===== src/rtl/display_scan_ctrl.sv =====
// Time-multiplexed scan controller for NUM_DIGITS common-anode digits sharing one 7-seg decoder.
// Optional leading-zero blanking at commit when DISPLAY_SCAN_LZB_EN is defined.
module display_scan_ctrl #(
    parameter int unsigned NUM_DIGITS   = 4,
    parameter int unsigned REFRESH_DIV  = 50000,
    parameter int unsigned GUARD_CYCLES = 8
) (
    input  logic                      clk,
    input  logic                      reset,
    input  logic                      load,
    input  logic [4*NUM_DIGITS-1:0]   value,
    input  logic [NUM_DIGITS-1:0]     blank_mask,
    output logic                      ready,
    output logic [3:0]                digit_code,
    output logic [NUM_DIGITS-1:0]     digit_en,
    output logic                      frame_done
);

    localparam int unsigned CntMax = (REFRESH_DIV > GUARD_CYCLES) ? REFRESH_DIV : GUARD_CYCLES;
    localparam int unsigned CntW   = $clog2(CntMax + 1);
    localparam int unsigned IdxW   = $clog2(NUM_DIGITS);

    localparam logic [CntW-1:0] GuardLast = CntW'(GUARD_CYCLES - 1);
    localparam logic [CntW-1:0] ScanLast  = CntW'(REFRESH_DIV - 1);
    localparam logic [IdxW-1:0] IdxLast   = IdxW'(NUM_DIGITS - 1);

    typedef enum logic [0:0] {StGuard, StScan} state_e;

    state_e                    state_q;
    logic [CntW-1:0]           cnt_q;
    logic [IdxW-1:0]           idx_q;
    logic [4*NUM_DIGITS-1:0]   act_val_q;
    logic [NUM_DIGITS-1:0]     act_mask_q;
    logic [4*NUM_DIGITS-1:0]   sh_val_q;
    logic [NUM_DIGITS-1:0]     sh_mask_q;
    logic                      pending_q;

    logic                      commit;
    logic [NUM_DIGITS-1:0]     lz_mask;
    logic [NUM_DIGITS-1:0]     new_mask;
    logic [NUM_DIGITS-1:0]     scan_en;
    logic [IdxW-1:0]           idx_nxt;

    // Commit lands on the last guard cycle ahead of digit 0, i.e. at the frame boundary.
    assign commit = (state_q == StGuard) && (cnt_q == GuardLast) && (idx_q == '0) && pending_q;

`ifdef DISPLAY_SCAN_LZB_EN
    logic seen;
    always_comb begin
        lz_mask = '0;
        seen    = 1'b0;
        for (int k = int'(NUM_DIGITS) - 1; k >= 1; k--) begin
            seen       = seen | (sh_val_q[4*k +: 4] != 4'h0);
            lz_mask[k] = ~seen;
        end
    end
`else
    assign lz_mask = '0;
`endif

    assign new_mask = commit ? (sh_mask_q | lz_mask) : act_mask_q;
    assign idx_nxt  = (idx_q == IdxLast) ? '0 : idx_q + IdxW'(1);

    always_comb begin
        scan_en = '1;
        if (!new_mask[idx_q]) begin
            scan_en[idx_q] = 1'b0;
        end
    end

    always_ff @(posedge clk) begin
        if (reset) begin
            state_q    <= StGuard;
            cnt_q      <= '0;
            idx_q      <= '0;
            act_val_q  <= '0;
            act_mask_q <= '0;
            sh_val_q   <= '0;
            sh_mask_q  <= '0;
            pending_q  <= 1'b0;
            ready      <= 1'b1;
            digit_code <= 4'h0;
            digit_en   <= '1;
            frame_done <= 1'b0;
        end else begin
            if (load && ready) begin
                sh_val_q  <= value;
                sh_mask_q <= blank_mask;
                pending_q <= 1'b1;
                ready     <= 1'b0;
            end else if (commit) begin
                pending_q <= 1'b0;
                ready     <= 1'b1;
            end

            if (commit) begin
                act_val_q  <= sh_val_q;
                act_mask_q <= sh_mask_q | lz_mask;
            end

            frame_done <= 1'b0;

            case (state_q)
                StGuard: begin
                    if (cnt_q == GuardLast) begin
                        state_q  <= StScan;
                        cnt_q    <= '0;
                        digit_en <= scan_en;
                        if (commit) begin
                            digit_code <= sh_val_q[3:0];
                        end
                        // A one-cycle slot makes the first scan cycle also the last.
                        if (REFRESH_DIV == 1 && idx_q == IdxLast) begin
                            frame_done <= 1'b1;
                        end
                    end else begin
                        cnt_q <= cnt_q + CntW'(1);
                    end
                end
                StScan: begin
                    if (cnt_q == ScanLast) begin
                        state_q    <= StGuard;
                        cnt_q      <= '0;
                        idx_q      <= idx_nxt;
                        digit_en   <= '1;
                        digit_code <= act_val_q[idx_nxt*4 +: 4];
                    end else begin
                        cnt_q <= cnt_q + CntW'(1);
                        if (idx_q == IdxLast && (cnt_q + CntW'(1)) == ScanLast) begin
                            frame_done <= 1'b1;
                        end
                    end
                end
                default: state_q <= StGuard;
            endcase
        end
    end

endmodule


===== config.mk =====
export PLATFORM = asap7
export DESIGN_NAME = display_scan_ctrl
export DESIGN_NICKNAME = d
export VERILOG_FILES = /design/src/rtl/display_scan_ctrl.sv
export SDC_FILE = /design/constraint.sdc
export NUM_CORES = 1
export LEC_CHECK = 0
export CAP_MARGIN = 5
export CORE_UTILIZATION = 45
export CORNER = TC
export DETAILED_ROUTE_END_ITERATION = 6
export DONT_BUFFER_PORTS = 1
export GPL_ROUTABILITY_DRIVEN = 0
export PLACE_DENSITY = 0.69
export SLEW_MARGIN = 20
export SYNTH_ARGS = -nofsm -noshare
export SYNTH_HDL_FRONTEND = slang
export SYNTH_SLANG_ARGS = --single-unit
export TNS_END_PERCENT = 100

===== constraint.sdc =====
# times in ps, capacitances in fF
create_clock -name clk -period 320 [get_ports clk]
set_input_delay 80 -clock clk [delete_from_list [all_inputs] [get_ports clk]]
set_output_delay 80 -clock clk [all_outputs]
set_load 2 [all_outputs]

==> results of run 1 <==
## per-layer routing
layer | track usage | part of all wire | wire length, um
M3 | 0.1306 | 0.50 | 376
M5 | 0.02292 | 0.031 | 23
M6 | 0 | 0 | 0
M4 | 0.02756 | 0.077 | 58
M2 | 0.1366 | 0.39 | 294
M7 | 0 | 0 | 0
## path summary, 6_finish.rpt
check | startpoint | to | cells past startpoint
setup / recovery | cnt_q[0] | digit_en[0] | 5
hold reg to reg | digit_en[3] | digit_en[3] | 1
hold / removal | reset | ready | 1
setup reg to reg | cnt_q[0] | digit_en[0] | 5
## logic make-up after synthesis
logic type / Yosys count / synth area share
and+or+nand+nor: 127 / 0.2633
DFF: 70 / 0.4469
AOI/OAI and AO/OA: 76 / 0.1877
buffers and inverters: 66 / 0.08107
xor gates and xnor gates: 6 / 0.02107
## cell usage in the layout, fill, tap and decap left out
| cell type | instances |
|---|---|
| NAND3x1_ASAP7_75t_R | 2 |
| CKINVDCx5p33_ASAP7_75t_R | 1 |
| AND4x1_ASAP7_75t_R | 10 |
| DFFHQNx1_ASAP7_75t_R | 70 |
| NOR2x1_ASAP7_75t_R | 9 |
| BUFx24_ASAP7_75t_R | 2 |
| INVx6_ASAP7_75t_R | 1 |
| AND3x2_ASAP7_75t_R | 1 |
| INVx1_ASAP7_75t_R | 43 |
| AO33x2_ASAP7_75t_R | 1 |
| OA21x2_ASAP7_75t_R | 10 |
| NOR3x1_ASAP7_75t_R | 2 |
| OR5x1_ASAP7_75t_R | 3 |
| BUFx2_ASAP7_75t_R | 12 |
| AO21x1_ASAP7_75t_R | 8 |
| AOI21x1_ASAP7_75t_R | 2 |
| AOI22x1_ASAP7_75t_R | 2 |
| OR3x1_ASAP7_75t_R | 12 |
| NAND2x1_ASAP7_75t_R | 53 |
| AND3x1_ASAP7_75t_R | 14 |
| XNOR2x2_ASAP7_75t_R | 3 |
| AND2x2_ASAP7_75t_R | 9 |
| OR4x1_ASAP7_75t_R | 5 |
| BUFx3_ASAP7_75t_R | 4 |
| OAI21x1_ASAP7_75t_R | 3 |
| OR2x2_ASAP7_75t_R | 3 |
| OA211x2_ASAP7_75t_R | 50 |
| INVx3_ASAP7_75t_R | 2 |
| XOR2x2_ASAP7_75t_R | 3 |
| BUFx6f_ASAP7_75t_R | 3 |
| OR3x2_ASAP7_75t_R | 1 |
| AND5x1_ASAP7_75t_R | 1 |
| AND2x4_ASAP7_75t_R | 1 |
| AND5x2_ASAP7_75t_R | 1 |
## registers in the layout, indices dropped and copies added, names as in the netlist, 2 cells and up
signal	cells
sh_val_q	16
idx_q	2
act_val_q	16
cnt_q	16
digit_code	4
act_mask_q	4
sh_mask_q	4
digit_en	4
## final cells by class
cell class | count | area [um^2]
Clock inverter | 4 | 0.5832
Sequential cell | 70 | 20.41
Inverter | 43 | 1.881
Tap cell | 74 | 2.158
Fill cell | 498 | 51.21
Clock buffer | 12 | 1.604
Timing Repair Buffer | 9 | 0.9331
Multi-Input combinational cell | 209 | 21.56
## critical path, stage by stage (launching register included)
cell and delay [ps]:
DFFHQNx1_ASAP7_75t_R 80, OR4x1_ASAP7_75t_R 57, OR2x2_ASAP7_75t_R 31, OR3x1_ASAP7_75t_R 40
AND3x1_ASAP7_75t_R 57, AOI22x1_ASAP7_75t_R 26
## stage by stage
stage	util	std cells	setup slack, ps
floorplan	-	345	13.16
global placement	0.4664	403	23.67
detailed placement	0.4664	403	20.16
CTS	0.4890	420	12.24
global route	0.4897	421	2.069
finish	0.4897	421	12.28
## power by group through the flow
stage	Clock, W	Sequential, W	Combinational, W
after floorplan	0	0.000283	0.0000299
after global placement	0	0.000284	0.0000300
after detailed placement	0	0.000285	0.0000300
after CTS	0.000204	0.000273	0.0000306
after global routing	0.000211	0.000273	0.0000326
final	0.000201	0.000273	0.0000309
==> flow_results.xml, run 1 <==
<?xml version="1.0" encoding="UTF-8"?>
<metrics>
  <group name="outcome">
    <metric name="run_status" unit="">completed</metric>
  </group>
  <group name="drt">
    <metric name="antenna_left" unit="">0</metric>
    <metric name="vias_per_cell" unit="">6.955</metric>
    <metric name="first_pass_iters" unit="">4</metric>
    <metric name="drcViolationCount" unit="">0</metric>
    <metric name="wl_per_cell" unit="um">1.791</metric>
    <metric name="via_count" unit="">2928</metric>
    <metric name="totalWireLength" unit="um">754</metric>
    <metric name="detailedRoute.firstIterationViolations" unit="">83</metric>
  </group>
  <group name="clocking">
    <metric name="cts_max_level" unit="">3</metric>
    <metric name="buffer_levels_on_the_longest_clock_path" unit="">2</metric>
    <metric name="clock_tree.root_cell" unit="">BUFx2_ASAP7_75t_R</metric>
    <metric name="post_cts.repair.setup_buffers" unit="">0</metric>
    <metric name="worst_skew_pair.late_latency" unit="ps">67</metric>
    <metric name="path_clk_slew" unit="ps">38</metric>
    <metric name="cts_tree" unit="">done</metric>
    <metric name="postCtsResizedCells" unit="">0</metric>
    <metric name="cts.hold.buffers_added" unit="">1</metric>
    <metric name="cts.sink_count" unit="">70</metric>
    <metric name="numCtsBuffers" unit="">9</metric>
  </group>
  <group name="synth">
    <metric name="asyncSetResetFlopFracSynth" unit="">0</metric>
    <metric name="mappedNetlistNets" unit="">368</metric>
    <metric name="post_synth_num_cell_types" unit="">29</metric>
    <metric name="cell_taking_the_most_area_after_synthesis" unit="">DFFHQNx1_ASAP7_75t_R</metric>
    <metric name="netlist.area_leader.share" unit="">0.4469</metric>
    <metric name="dominant_cells_by_area_after_synthesis" unit="">DFFHQNx1_ASAP7_75t_R 45%, OA211x2_ASAP7_75t_R 13%, NAND2x1_ASAP7_75t_R 10%</metric>
    <metric name="yosysWarnings" unit="">1</metric>
    <metric name="synth_area_per_cell" unit="um^2">0.1324</metric>
    <metric name="commonest_register_cell_after_synthesis" unit="">DFFHQNx1_ASAP7_75t_R</metric>
    <metric name="synth.most_common_cell" unit="">DFFHQNx1_ASAP7_75t_R</metric>
    <metric name="syn-cell-area" unit="um^2">45.68</metric>
    <metric name="ys_seq_elements" unit="">70</metric>
    <metric name="share_of_the_yosys_chip_area_belonging_to_registers" unit="">0.4469</metric>
    <metric name="synthCells" unit="">345</metric>
    <metric name="synth_common_cells" unit="">70 x DFFHQNx1_ASAP7_75t_R, 53 x NAND2x1_ASAP7_75t_R, 50 x OA211x2_ASAP7_75t_R</metric>
  </group>
  <group name="job">
    <metric name="max-cap-violations" unit="">0</metric>
  </group>
  <group name="pwr">
    <metric name="switching_share" unit="">0.2446</metric>
    <metric name="clock_share_of_power" unit="">0.399</metric>
    <metric name="power.total" unit="W">0.0005050</metric>
    <metric name="internal-power" unit="W">0.0003814</metric>
    <metric name="power.leakage" unit="nW">45.54</metric>
    <metric name="max-vdd-ir-drop" unit="V">0.004533</metric>
    <metric name="power_density" unit="mW/mm^2">10280</metric>
    <metric name="share_comb_of_total_power" unit="">0.061</metric>
    <metric name="power.switching" unit="W">0.0001235</metric>
    <metric name="power.sequential.fraction" unit="">0.540</metric>
  </group>
  <group name="layout">
    <metric name="layout_cell_share_with_drive_strength_beyond_1" unit="">0.3112</metric>
    <metric name="area_growth" unit="%">7.565</metric>
    <metric name="antenna_cells" unit="">0</metric>
    <metric name="final_cell_area" unit="um^2">49.13</metric>
    <metric name="num-nets-final" unit="">365</metric>
  </group>
  <group name="sta">
    <metric name="worst_slew_pin_slew" unit="ps">105.0</metric>
    <metric name="maxSlewHeadroom" unit="">0.6720</metric>
    <metric name="setup-violations-final" unit="">0</metric>
    <metric name="final.period_utilization" unit="">0.9616</metric>
    <metric name="worst_clock_skew" unit="ps">7.018</metric>
    <metric name="finalHoldViolations" unit="">0</metric>
    <metric name="rsz_0062_raised_after_global_routing" unit="">no</metric>
    <metric name="final.min_clock_period" unit="ps">307.7</metric>
    <metric name="timing.fmax" unit="MHz">3250</metric>
    <metric name="hold-worst-slack" unit="ps">11.71</metric>
    <metric name="report.final.slew_viol_count" unit="">0</metric>
    <metric name="fin_tns_setup" unit="ps">0</metric>
  </group>
  <group name="placed_design">
    <metric name="port_buffers" unit="">0</metric>
    <metric name="dp.final_hpwl" unit="um">529</metric>
    <metric name="dpl_cell_area" unit="um^2">46.80</metric>
  </group>
  <group name="floorplanning">
    <metric name="row_count" unit="">37</metric>
    <metric name="initial_util" unit="">0.4552</metric>
    <metric name="io_pins" unit="">33</metric>
    <metric name="die_area" unit="um^2">145.8</metric>
    <metric name="floorplan.die.width" unit="um">12.08</metric>
    <metric name="die_height" unit="um">12.08</metric>
    <metric name="fp.coreArea" unit="um^2">100.3</metric>
  </group>
  <group name="global_routing">
    <metric name="vias_in_the_first_global_route" unit="">2760</metric>
    <metric name="grt_start_max_net_pins" unit="">39</metric>
    <metric name="track_usage" unit="">0.06482</metric>
    <metric name="global_route.overflow_total" unit="">0</metric>
    <metric name="grt_pass1_wl" unit="um">1227</metric>
  </group>
  <group name="setup_path">
    <metric name="crit_path_end_kind" unit="">flop</metric>
    <metric name="crit_arrival" unit="ps">356</metric>
    <metric name="critical_path.max_fanout" unit="">11</metric>
    <metric name="regToRegSetupSlack" unit="ps">12</metric>
    <metric name="type_of_the_worst_setup_path" unit="">flop to flop</metric>
    <metric name="cp.required" unit="ps">369</metric>
    <metric name="worst_setup_path_start_kind" unit="">flop</metric>
  </group>
  <group name="worst_hold_path">
    <metric name="worst_hold_path_type" unit="">input port to flop</metric>
  </group>
</metrics>
Note: power is estimated with default switching activity, not from simulation.
==> run 2: changes to the inputs <==
--- a/config.mk
+++ b/config.mk
@@ -12,6 +12,7 @@
 export DONT_BUFFER_PORTS = 1
 export GPL_ROUTABILITY_DRIVEN = 0
 export PLACE_DENSITY = 0.69
+export REMOVE_ABC_BUFFERS = 1
 export SLEW_MARGIN = 20
 export SYNTH_ARGS = -nofsm -noshare
 export SYNTH_HDL_FRONTEND = slang
==> flow_results.xml, run 2 (same netlist as run 1, synthesis figures left out) <==
<?xml version="1.0" encoding="UTF-8"?>
<metrics>
  <group name="placed_design">
    <metric name="dp.final_hpwl" unit="um">505.8</metric>
    <metric name="dp_cells" unit="">406</metric>
    <metric name="port_buffers" unit="">0</metric>
  </group>
  <group name="setup_path">
    <metric name="crit_path_end_kind" unit="">flop</metric>
    <metric name="critical-path-max-stage-delay" unit="ps">77</metric>
    <metric name="worst_setup_path_start_kind" unit="">flop</metric>
    <metric name="type_of_the_worst_setup_path" unit="">flop to flop</metric>
    <metric name="cp_cell_sequence" unit="">OR5x1 &gt; OR2x2 &gt; OR3x1 &gt; AND3x1 &gt; AND2x2</metric>
    <metric name="critical_path.max_fanout" unit="">11</metric>
    <metric name="path_buf_inv" unit="">0</metric>
    <metric name="cp.required" unit="ps">380</metric>
    <metric name="crit_arrival" unit="ps">365</metric>
    <metric name="crit_path_top_delay_cell" unit="">DFFHQNx1_ASAP7_75t_R</metric>
    <metric name="path_delay_family" unit="">simple AND/OR/NAND/NOR gates</metric>
  </group>
  <group name="layout">
    <metric name="antenna_cells" unit="">0</metric>
    <metric name="finalNonFillerCells" unit="">420</metric>
    <metric name="filler_cell_count" unit="">535</metric>
    <metric name="most_frequent_standard_cell_in_the_layout_excluding_fill_and_tap_cells" unit="">DFFHQNx1_ASAP7_75t_R</metric>
    <metric name="num-nets-final" unit="">366</metric>
    <metric name="layout_cell_share_with_drive_strength_beyond_1" unit="">0.3092</metric>
    <metric name="most-common-layout-cells" unit="">70 x DFFHQNx1_ASAP7_75t_R, 53 x NAND2x1_ASAP7_75t_R, 50 x OA211x2_ASAP7_75t_R</metric>
    <metric name="top_regs" unit="">act_val_q (16), cnt_q (16), sh_val_q (16)</metric>
    <metric name="area_growth" unit="%">5.682</metric>
  </group>
  <group name="floorplanning">
    <metric name="initial_util" unit="">0.4552</metric>
    <metric name="row_count" unit="">37</metric>
    <metric name="die_area" unit="um^2">145.8</metric>
    <metric name="floorplan.die.width" unit="um">12.08</metric>
    <metric name="io_pins" unit="">33</metric>
    <metric name="die_height" unit="um">12.08</metric>
    <metric name="fp.coreArea" unit="um^2">100.3</metric>
  </group>
  <group name="drt">
    <metric name="first_pass_iters" unit="">4</metric>
    <metric name="via_count" unit="">2802</metric>
    <metric name="wl_per_cell" unit="um">1.719</metric>
    <metric name="m2Wirelength" unit="um">305</metric>
    <metric name="m4_length" unit="um">55</metric>
    <metric name="vias_per_cell" unit="">6.671</metric>
    <metric name="route.m3.wl" unit="um">328</metric>
    <metric name="detailedRoute.firstIterationViolations" unit="">92</metric>
    <metric name="drcViolationCount" unit="">0</metric>
    <metric name="antenna_left" unit="">0</metric>
    <metric name="totalWireLength" unit="um">722</metric>
  </group>
  <group name="global_routing">
    <metric name="grt_pass1_wl" unit="um">1216</metric>
    <metric name="grt_start_max_net_pins" unit="">39</metric>
    <metric name="vias_in_the_first_global_route" unit="">2673</metric>
    <metric name="global_route.overflow_total" unit="">0</metric>
    <metric name="track_usage" unit="">0.06354</metric>
  </group>
  <group name="sta">
    <metric name="maxSlewHeadroom" unit="">0.6245</metric>
    <metric name="setup-violations-final" unit="">0</metric>
    <metric name="finalHoldViolations" unit="">0</metric>
    <metric name="worst_slew_pin_slew" unit="ps">120.2</metric>
    <metric name="report.final.slew_viol_count" unit="">0</metric>
    <metric name="worst_clock_skew" unit="ps">7.076</metric>
    <metric name="rsz_0062_raised_after_global_routing" unit="">no</metric>
    <metric name="final.min_clock_period" unit="ps">305.1</metric>
    <metric name="final.period_utilization" unit="">0.9533</metric>
    <metric name="timing.fmax" unit="MHz">3278</metric>
  </group>
  <group name="pwr">
    <metric name="power.sequential.fraction" unit="">0.603</metric>
    <metric name="max-vdd-ir-drop" unit="V">0.002388</metric>
    <metric name="power.total" unit="W">0.0004522</metric>
    <metric name="internal-power" unit="W">0.0003475</metric>
    <metric name="share_comb_of_total_power" unit="">0.068</metric>
    <metric name="power.leakage" unit="nW">44.55</metric>
    <metric name="switching_share" unit="">0.2314</metric>
    <metric name="power.switching" unit="W">0.0001046</metric>
    <metric name="power_density" unit="mW/mm^2">9367</metric>
    <metric name="clock_share_of_power" unit="">0.329</metric>
  </group>
  <group name="clocking">
    <metric name="path_clk_slew" unit="ps">34</metric>
    <metric name="clock_tree.root_cell" unit="">BUFx2_ASAP7_75t_R</metric>
    <metric name="cts.sink_count" unit="">70</metric>
    <metric name="cts.hold.buffers_added" unit="">0</metric>
    <metric name="cts_tree" unit="">done</metric>
    <metric name="worst_skew_pair.late_latency" unit="ps">64</metric>
    <metric name="postCtsResizedCells" unit="">0</metric>
    <metric name="cts_max_level" unit="">3</metric>
    <metric name="numCtsBuffers" unit="">9</metric>
    <metric name="post_cts.repair.setup_buffers" unit="">0</metric>
    <metric name="buffer_levels_on_the_longest_clock_path" unit="">2</metric>
  </group>
  <group name="worst_hold_path">
    <metric name="worst_hold_path_type" unit="">input port to flop</metric>
  </group>
  <group name="outcome">
    <metric name="run_status" unit="">completed</metric>
  </group>
  <group name="job">
    <metric name="max-cap-violations" unit="">0</metric>
  </group>
</metrics>
[run 2: changes by cell type in the layout (fill, tap and decap cells not counted)]
cell                      before  now
BUFx3_ASAP7_75t_R              4    9
BUFx10_ASAP7_75t_R             0    2
BUFx24_ASAP7_75t_R             2    0
BUFx6f_ASAP7_75t_R             3    1
INVx3_ASAP7_75t_R              2    0
BUFx2_ASAP7_75t_R             12   11
BUFx4f_ASAP7_75t_R             0    1
CKINVDCx5p33_ASAP7_75t_R       1    0
INVx6_ASAP7_75t_R              1    0
[run 2: layer usage]
metal / part of all wire / track usage / vias up
M7: 0 / 0 / -
M6: 0 / 0 / 0
M5: 0.044 / 0.03186 / 0
M4: 0.076 / 0.02162 / 29
M3: 0.45 / 0.1119 / 116
M2: 0.42 / 0.1499 / 1483
M1: - / - / 1174
[run 2: layout make-up]
class / count / area [um^2] / share of cell area
clock buffer: 14 / 1.327 / 0.02748
tap: 74 / 2.158 / 0.04470
timing repair buffer: 10 / 0.9331 / 0.01933
sequential: 70 / 20.41 / 0.4228
inverter: 43 / 1.881 / 0.03896
multi-input combinational: 209 / 21.56 / 0.4467
[run 2: per-stage QoR]
step             util  TNS [ps]  worst slack, ps  cell area (um^2)  hold slack [ps]
2_1_floorplan       -    -389.9           -23.68             43.86            50.96
3_3_place_gp   0.4679         0            25.03             46.95            53.53
3_5_place_dp   0.4679         0            22.83             46.95            54.31
4_1_cts        0.4811         0            17.90             48.27            5.462
5_1_grt        0.4811         0            3.307             48.27            2.284
6_report       0.4811         0            14.93             48.27            9.009
[run 2: power by group through the flow]
| stage | logic, W | registers, W | clock network [W] |
|---|---|---|---|
| after floorplan | 0.0000267 | 0.000284 | 0 |
| after global placement | 0.0000303 | 0.000284 | 0 |
| after detailed placement | 0.0000305 | 0.000284 | 0 |
| after CTS | 0.0000307 | 0.000273 | 0.000151 |
| after global routing | 0.0000323 | 0.000273 | 0.000159 |
| final | 0.0000305 | 0.000273 | 0.000149 |
[run 2: final timing paths]
check | from | end | slack [ps] | cells after the start
worst max-delay path | cnt_q[9] | cnt_q[3] | 15 | 5
worst min-delay path | reset | cnt_q[7] | 9 | 1
worst max register to register | cnt_q[9] | cnt_q[3] | 15 | 5
worst min register to register | digit_en[2] | digit_en[2] | 53 | 1
==> run 3: changes to the inputs <==
--- a/config.mk
+++ b/config.mk
@@ -6,6 +6,7 @@
 export NUM_CORES = 1
 export LEC_CHECK = 0
 export CAP_MARGIN = 5
+export CORE_MARGIN = 1
 export CORE_UTILIZATION = 45
 export CORNER = TC
 export DETAILED_ROUTE_END_ITERATION = 6
@@ -13,6 +14,7 @@
 export GPL_ROUTABILITY_DRIVEN = 0
 export PLACE_DENSITY = 0.69
 export REMOVE_ABC_BUFFERS = 1
+export SETUP_SLACK_MARGIN = 30.0
 export SLEW_MARGIN = 20
 export SYNTH_ARGS = -nofsm -noshare
 export SYNTH_HDL_FRONTEND = slang
==> constraint.sdc (replaced) <==
# times in ps, capacitances in fF
create_clock -name clk -period 325 [get_ports clk]
set_input_delay 81.25 -clock clk [delete_from_list [all_inputs] [get_ports clk]]
set_output_delay 81.25 -clock clk [all_outputs]
set_load 2 [all_outputs]
==> flow_results.xml, run 3 (same netlist as run 1, synthesis figures left out) <==
<?xml version="1.0" encoding="UTF-8"?>
<metrics>
  <group name="outcome">
    <metric name="run_status" unit="">completed</metric>
  </group>
  <group name="floorplanning">
    <metric name="io_pins" unit="">33</metric>
    <metric name="fp.coreArea" unit="um^2">100.3</metric>
    <metric name="floorplan.die.width" unit="um">12.08</metric>
    <metric name="die_area" unit="um^2">145.8</metric>
    <metric name="initial_util" unit="">0.4552</metric>
    <metric name="die_height" unit="um">12.08</metric>
    <metric name="row_count" unit="">37</metric>
  </group>
  <group name="worst_hold_path">
    <metric name="hold-path-endpoint" unit="">cnt_q[2]</metric>
    <metric name="min-delay-start" unit="">reset</metric>
    <metric name="worst_hold_path_type" unit="">input port to flop</metric>
    <metric name="timing.hold.worst_path_depth" unit="">2</metric>
  </group>
  <group name="sta">
    <metric name="rsz_0062_raised_after_global_routing" unit="">yes</metric>
    <metric name="report.final.slew_viol_count" unit="">0</metric>
    <metric name="worst_slew_pin_slew" unit="ps">116.1</metric>
    <metric name="final.min_clock_period" unit="ps">292.4</metric>
    <metric name="setup-violations-final" unit="">0</metric>
    <metric name="timing.fmax" unit="MHz">3421</metric>
    <metric name="final.period_utilization" unit="">0.8995</metric>
    <metric name="worst_clock_skew" unit="ps">6.390</metric>
    <metric name="finalHoldViolations" unit="">0</metric>
    <metric name="maxSlewHeadroom" unit="">0.6371</metric>
  </group>
  <group name="layout">
    <metric name="area_growth" unit="%">8.682</metric>
    <metric name="filler_cell_count" unit="">512</metric>
    <metric name="most-common-layout-cells" unit="">68 x DFFHQNx1_ASAP7_75t_R, 53 x NAND2x1_ASAP7_75t_R, 50 x OA211x2_ASAP7_75t_R</metric>
    <metric name="most_frequent_standard_cell_in_the_layout_excluding_fill_and_tap_cells" unit="">DFFHQNx1_ASAP7_75t_R</metric>
    <metric name="layout_cell_share_with_drive_strength_beyond_1" unit="">0.3390</metric>
    <metric name="utilization" unit="">0.4948</metric>
    <metric name="num-nets-final" unit="">373</metric>
    <metric name="top_regs" unit="">act_val_q (16), cnt_q (16), sh_val_q (16)</metric>
    <metric name="antenna_cells" unit="">0</metric>
  </group>
  <group name="clocking">
    <metric name="numCtsBuffers" unit="">9</metric>
    <metric name="path_clk_slew" unit="ps">37</metric>
    <metric name="cts_tree" unit="">done</metric>
    <metric name="worst_skew_pair.late_latency" unit="ps">65</metric>
    <metric name="cts_max_level" unit="">3</metric>
    <metric name="cts.sink_count" unit="">70</metric>
    <metric name="clock_tree.root_cell" unit="">BUFx2_ASAP7_75t_R</metric>
    <metric name="buffer_levels_on_the_longest_clock_path" unit="">2</metric>
  </group>
  <group name="drt">
    <metric name="wl_per_cell" unit="um">1.748</metric>
    <metric name="detailedRoute.firstIterationViolations" unit="">100</metric>
    <metric name="totalWireLength" unit="um">748</metric>
    <metric name="antenna_left" unit="">0</metric>
    <metric name="drcViolationCount" unit="">0</metric>
    <metric name="vias_per_cell" unit="">6.815</metric>
    <metric name="via_count" unit="">2917</metric>
    <metric name="first_pass_iters" unit="">4</metric>
  </group>
  <group name="global_routing">
    <metric name="vias_in_the_first_global_route" unit="">2687</metric>
    <metric name="global_route.overflow_total" unit="">0</metric>
    <metric name="grt_start_max_net_pins" unit="">39</metric>
    <metric name="grt_pass1_wl" unit="um">1216</metric>
    <metric name="track_usage" unit="">0.06390</metric>
  </group>
  <group name="pwr">
    <metric name="power_density" unit="mW/mm^2">9610</metric>
    <metric name="power.leakage" unit="nW">46.79</metric>
    <metric name="max-vdd-ir-drop" unit="V">0.003741</metric>
    <metric name="power.total" unit="W">0.0004771</metric>
  </group>
  <group name="job">
    <metric name="max-cap-violations" unit="">0</metric>
  </group>
  <group name="setup_path">
    <metric name="cp_cell_sequence" unit="">OR5x1 &gt; BUFx3 &gt; OR3x1 &gt; XNOR2x2 &gt; OA21x2 &gt; AND5x2</metric>
    <metric name="crit_path_end_kind" unit="">flop</metric>
    <metric name="crit_arrival" unit="ps">344</metric>
    <metric name="regToRegSetupSlack" unit="ps">33</metric>
    <metric name="cp.required" unit="ps">377</metric>
    <metric name="critical_path.max_fanout" unit="">5</metric>
    <metric name="crit_path_top_delay_cell" unit="">DFFHQNx1_ASAP7_75t_R</metric>
    <metric name="timing.reg2reg.worst_path_depth" unit="">6</metric>
    <metric name="regToRegEndpoint" unit="">frame_done</metric>
    <metric name="worst_setup_path_start_kind" unit="">flop</metric>
    <metric name="type_of_the_worst_setup_path" unit="">flop to flop</metric>
    <metric name="worst_r2r_startpoint" unit="">cnt_q[4]</metric>
    <metric name="critical-path-max-stage-delay" unit="ps">70</metric>
  </group>
  <group name="placed_design">
    <metric name="dp.final_hpwl" unit="um">496.3</metric>
    <metric name="port_buffers" unit="">0</metric>
  </group>
</metrics>
## run 3: cell type report
cell class | count | area (um^2) | share of cell area
sequential | 70 | 20.44 | 0.4117
inverter | 43 | 1.881 | 0.03789
tap | 74 | 2.158 | 0.04347
timing repair buffer | 16 | 1.502 | 0.03025
clock inverter | 3 | 0.2770 | 0.005580
multi-input combinational | 210 | 21.97 | 0.4426
clock buffer | 12 | 1.414 | 0.02849
## run 3: what timing repair did
action	CTS	global route
setup endpoints to repair	12	6
hold buffers	0	1
gates resized for setup	3	3
pin swaps	2	3
endpoints found under the hold margin	0	4
setup buffers	5	3
gates cloned	0	1
## run 3: routing by layer
| layer | vias up | global-route usage | routed length, um |
|---|---|---|---|
| M6 | 0 | 0 | 0 |
| M3 | 124 | 0.1189 | 350 |
| M2 | 1572 | 0.1469 | 313 |
| M1 | 1191 | - | - |
| M4 | 30 | 0.02324 | 55 |
| M7 | - | 0 | 0 |
| M5 | 0 | 0.02627 | 28 |
## run 3: how the worst max path moves through the flow
stage | cells past startpoint | slack (ps) | startpoint | end
global route | 7 | 28 | cnt_q[1] | digit_en[0]
detailed placement | 5 | 23 | cnt_q[0] | cnt_q[8]
floorplan | 3 | -19 | idx_q[0] | act_mask_q[1]
CTS | 6 | 31 | cnt_q[0] | frame_done
global placement | 5 | 30 | cnt_q[0] | cnt_q[15]
finish | 6 | 33 | cnt_q[4] | frame_done
## run 3: critical path, delay by kind of cell (launching register included)
family                    cells  cell delay (ps)
DFF                           1               70
AOI/OAI and AO/OA             1               23
and+or+nand+nor               3              127
xor gates and xnor gates      1               32
buffers and inverters         1               26
## run 3: power breakdown
group | switching, W | internal, W | leakage, nW
Sequential | 0.00000550 | 0.000262 | 15.6
Clock | 0.0000945 | 0.0000817 | 2.11
Combinational | 0.0000167 | 0.0000161 | 29.1
Total | 0.000117 | 0.000360 | 46.8
## run 3: per-stage QoR
step | worst slack [ps] | hold slack (ps) | cells | area, um^2 | setup TNS [ps]
after floorplan | -18.68 | 50.96 | 322 | 43.86 | -299.2
after global placement | 29.81 | 53.44 | 403 | 46.74 | 0
after detailed placement | 23.37 | 53.99 | 403 | 46.74 | 0
after CTS | 30.69 | 2.340 | 423 | 48.92 | 0
after global routing | 28.25 | 8.784 | 428 | 49.64 | 0
final | 32.65 | 14.62 | 428 | 49.64 | 0
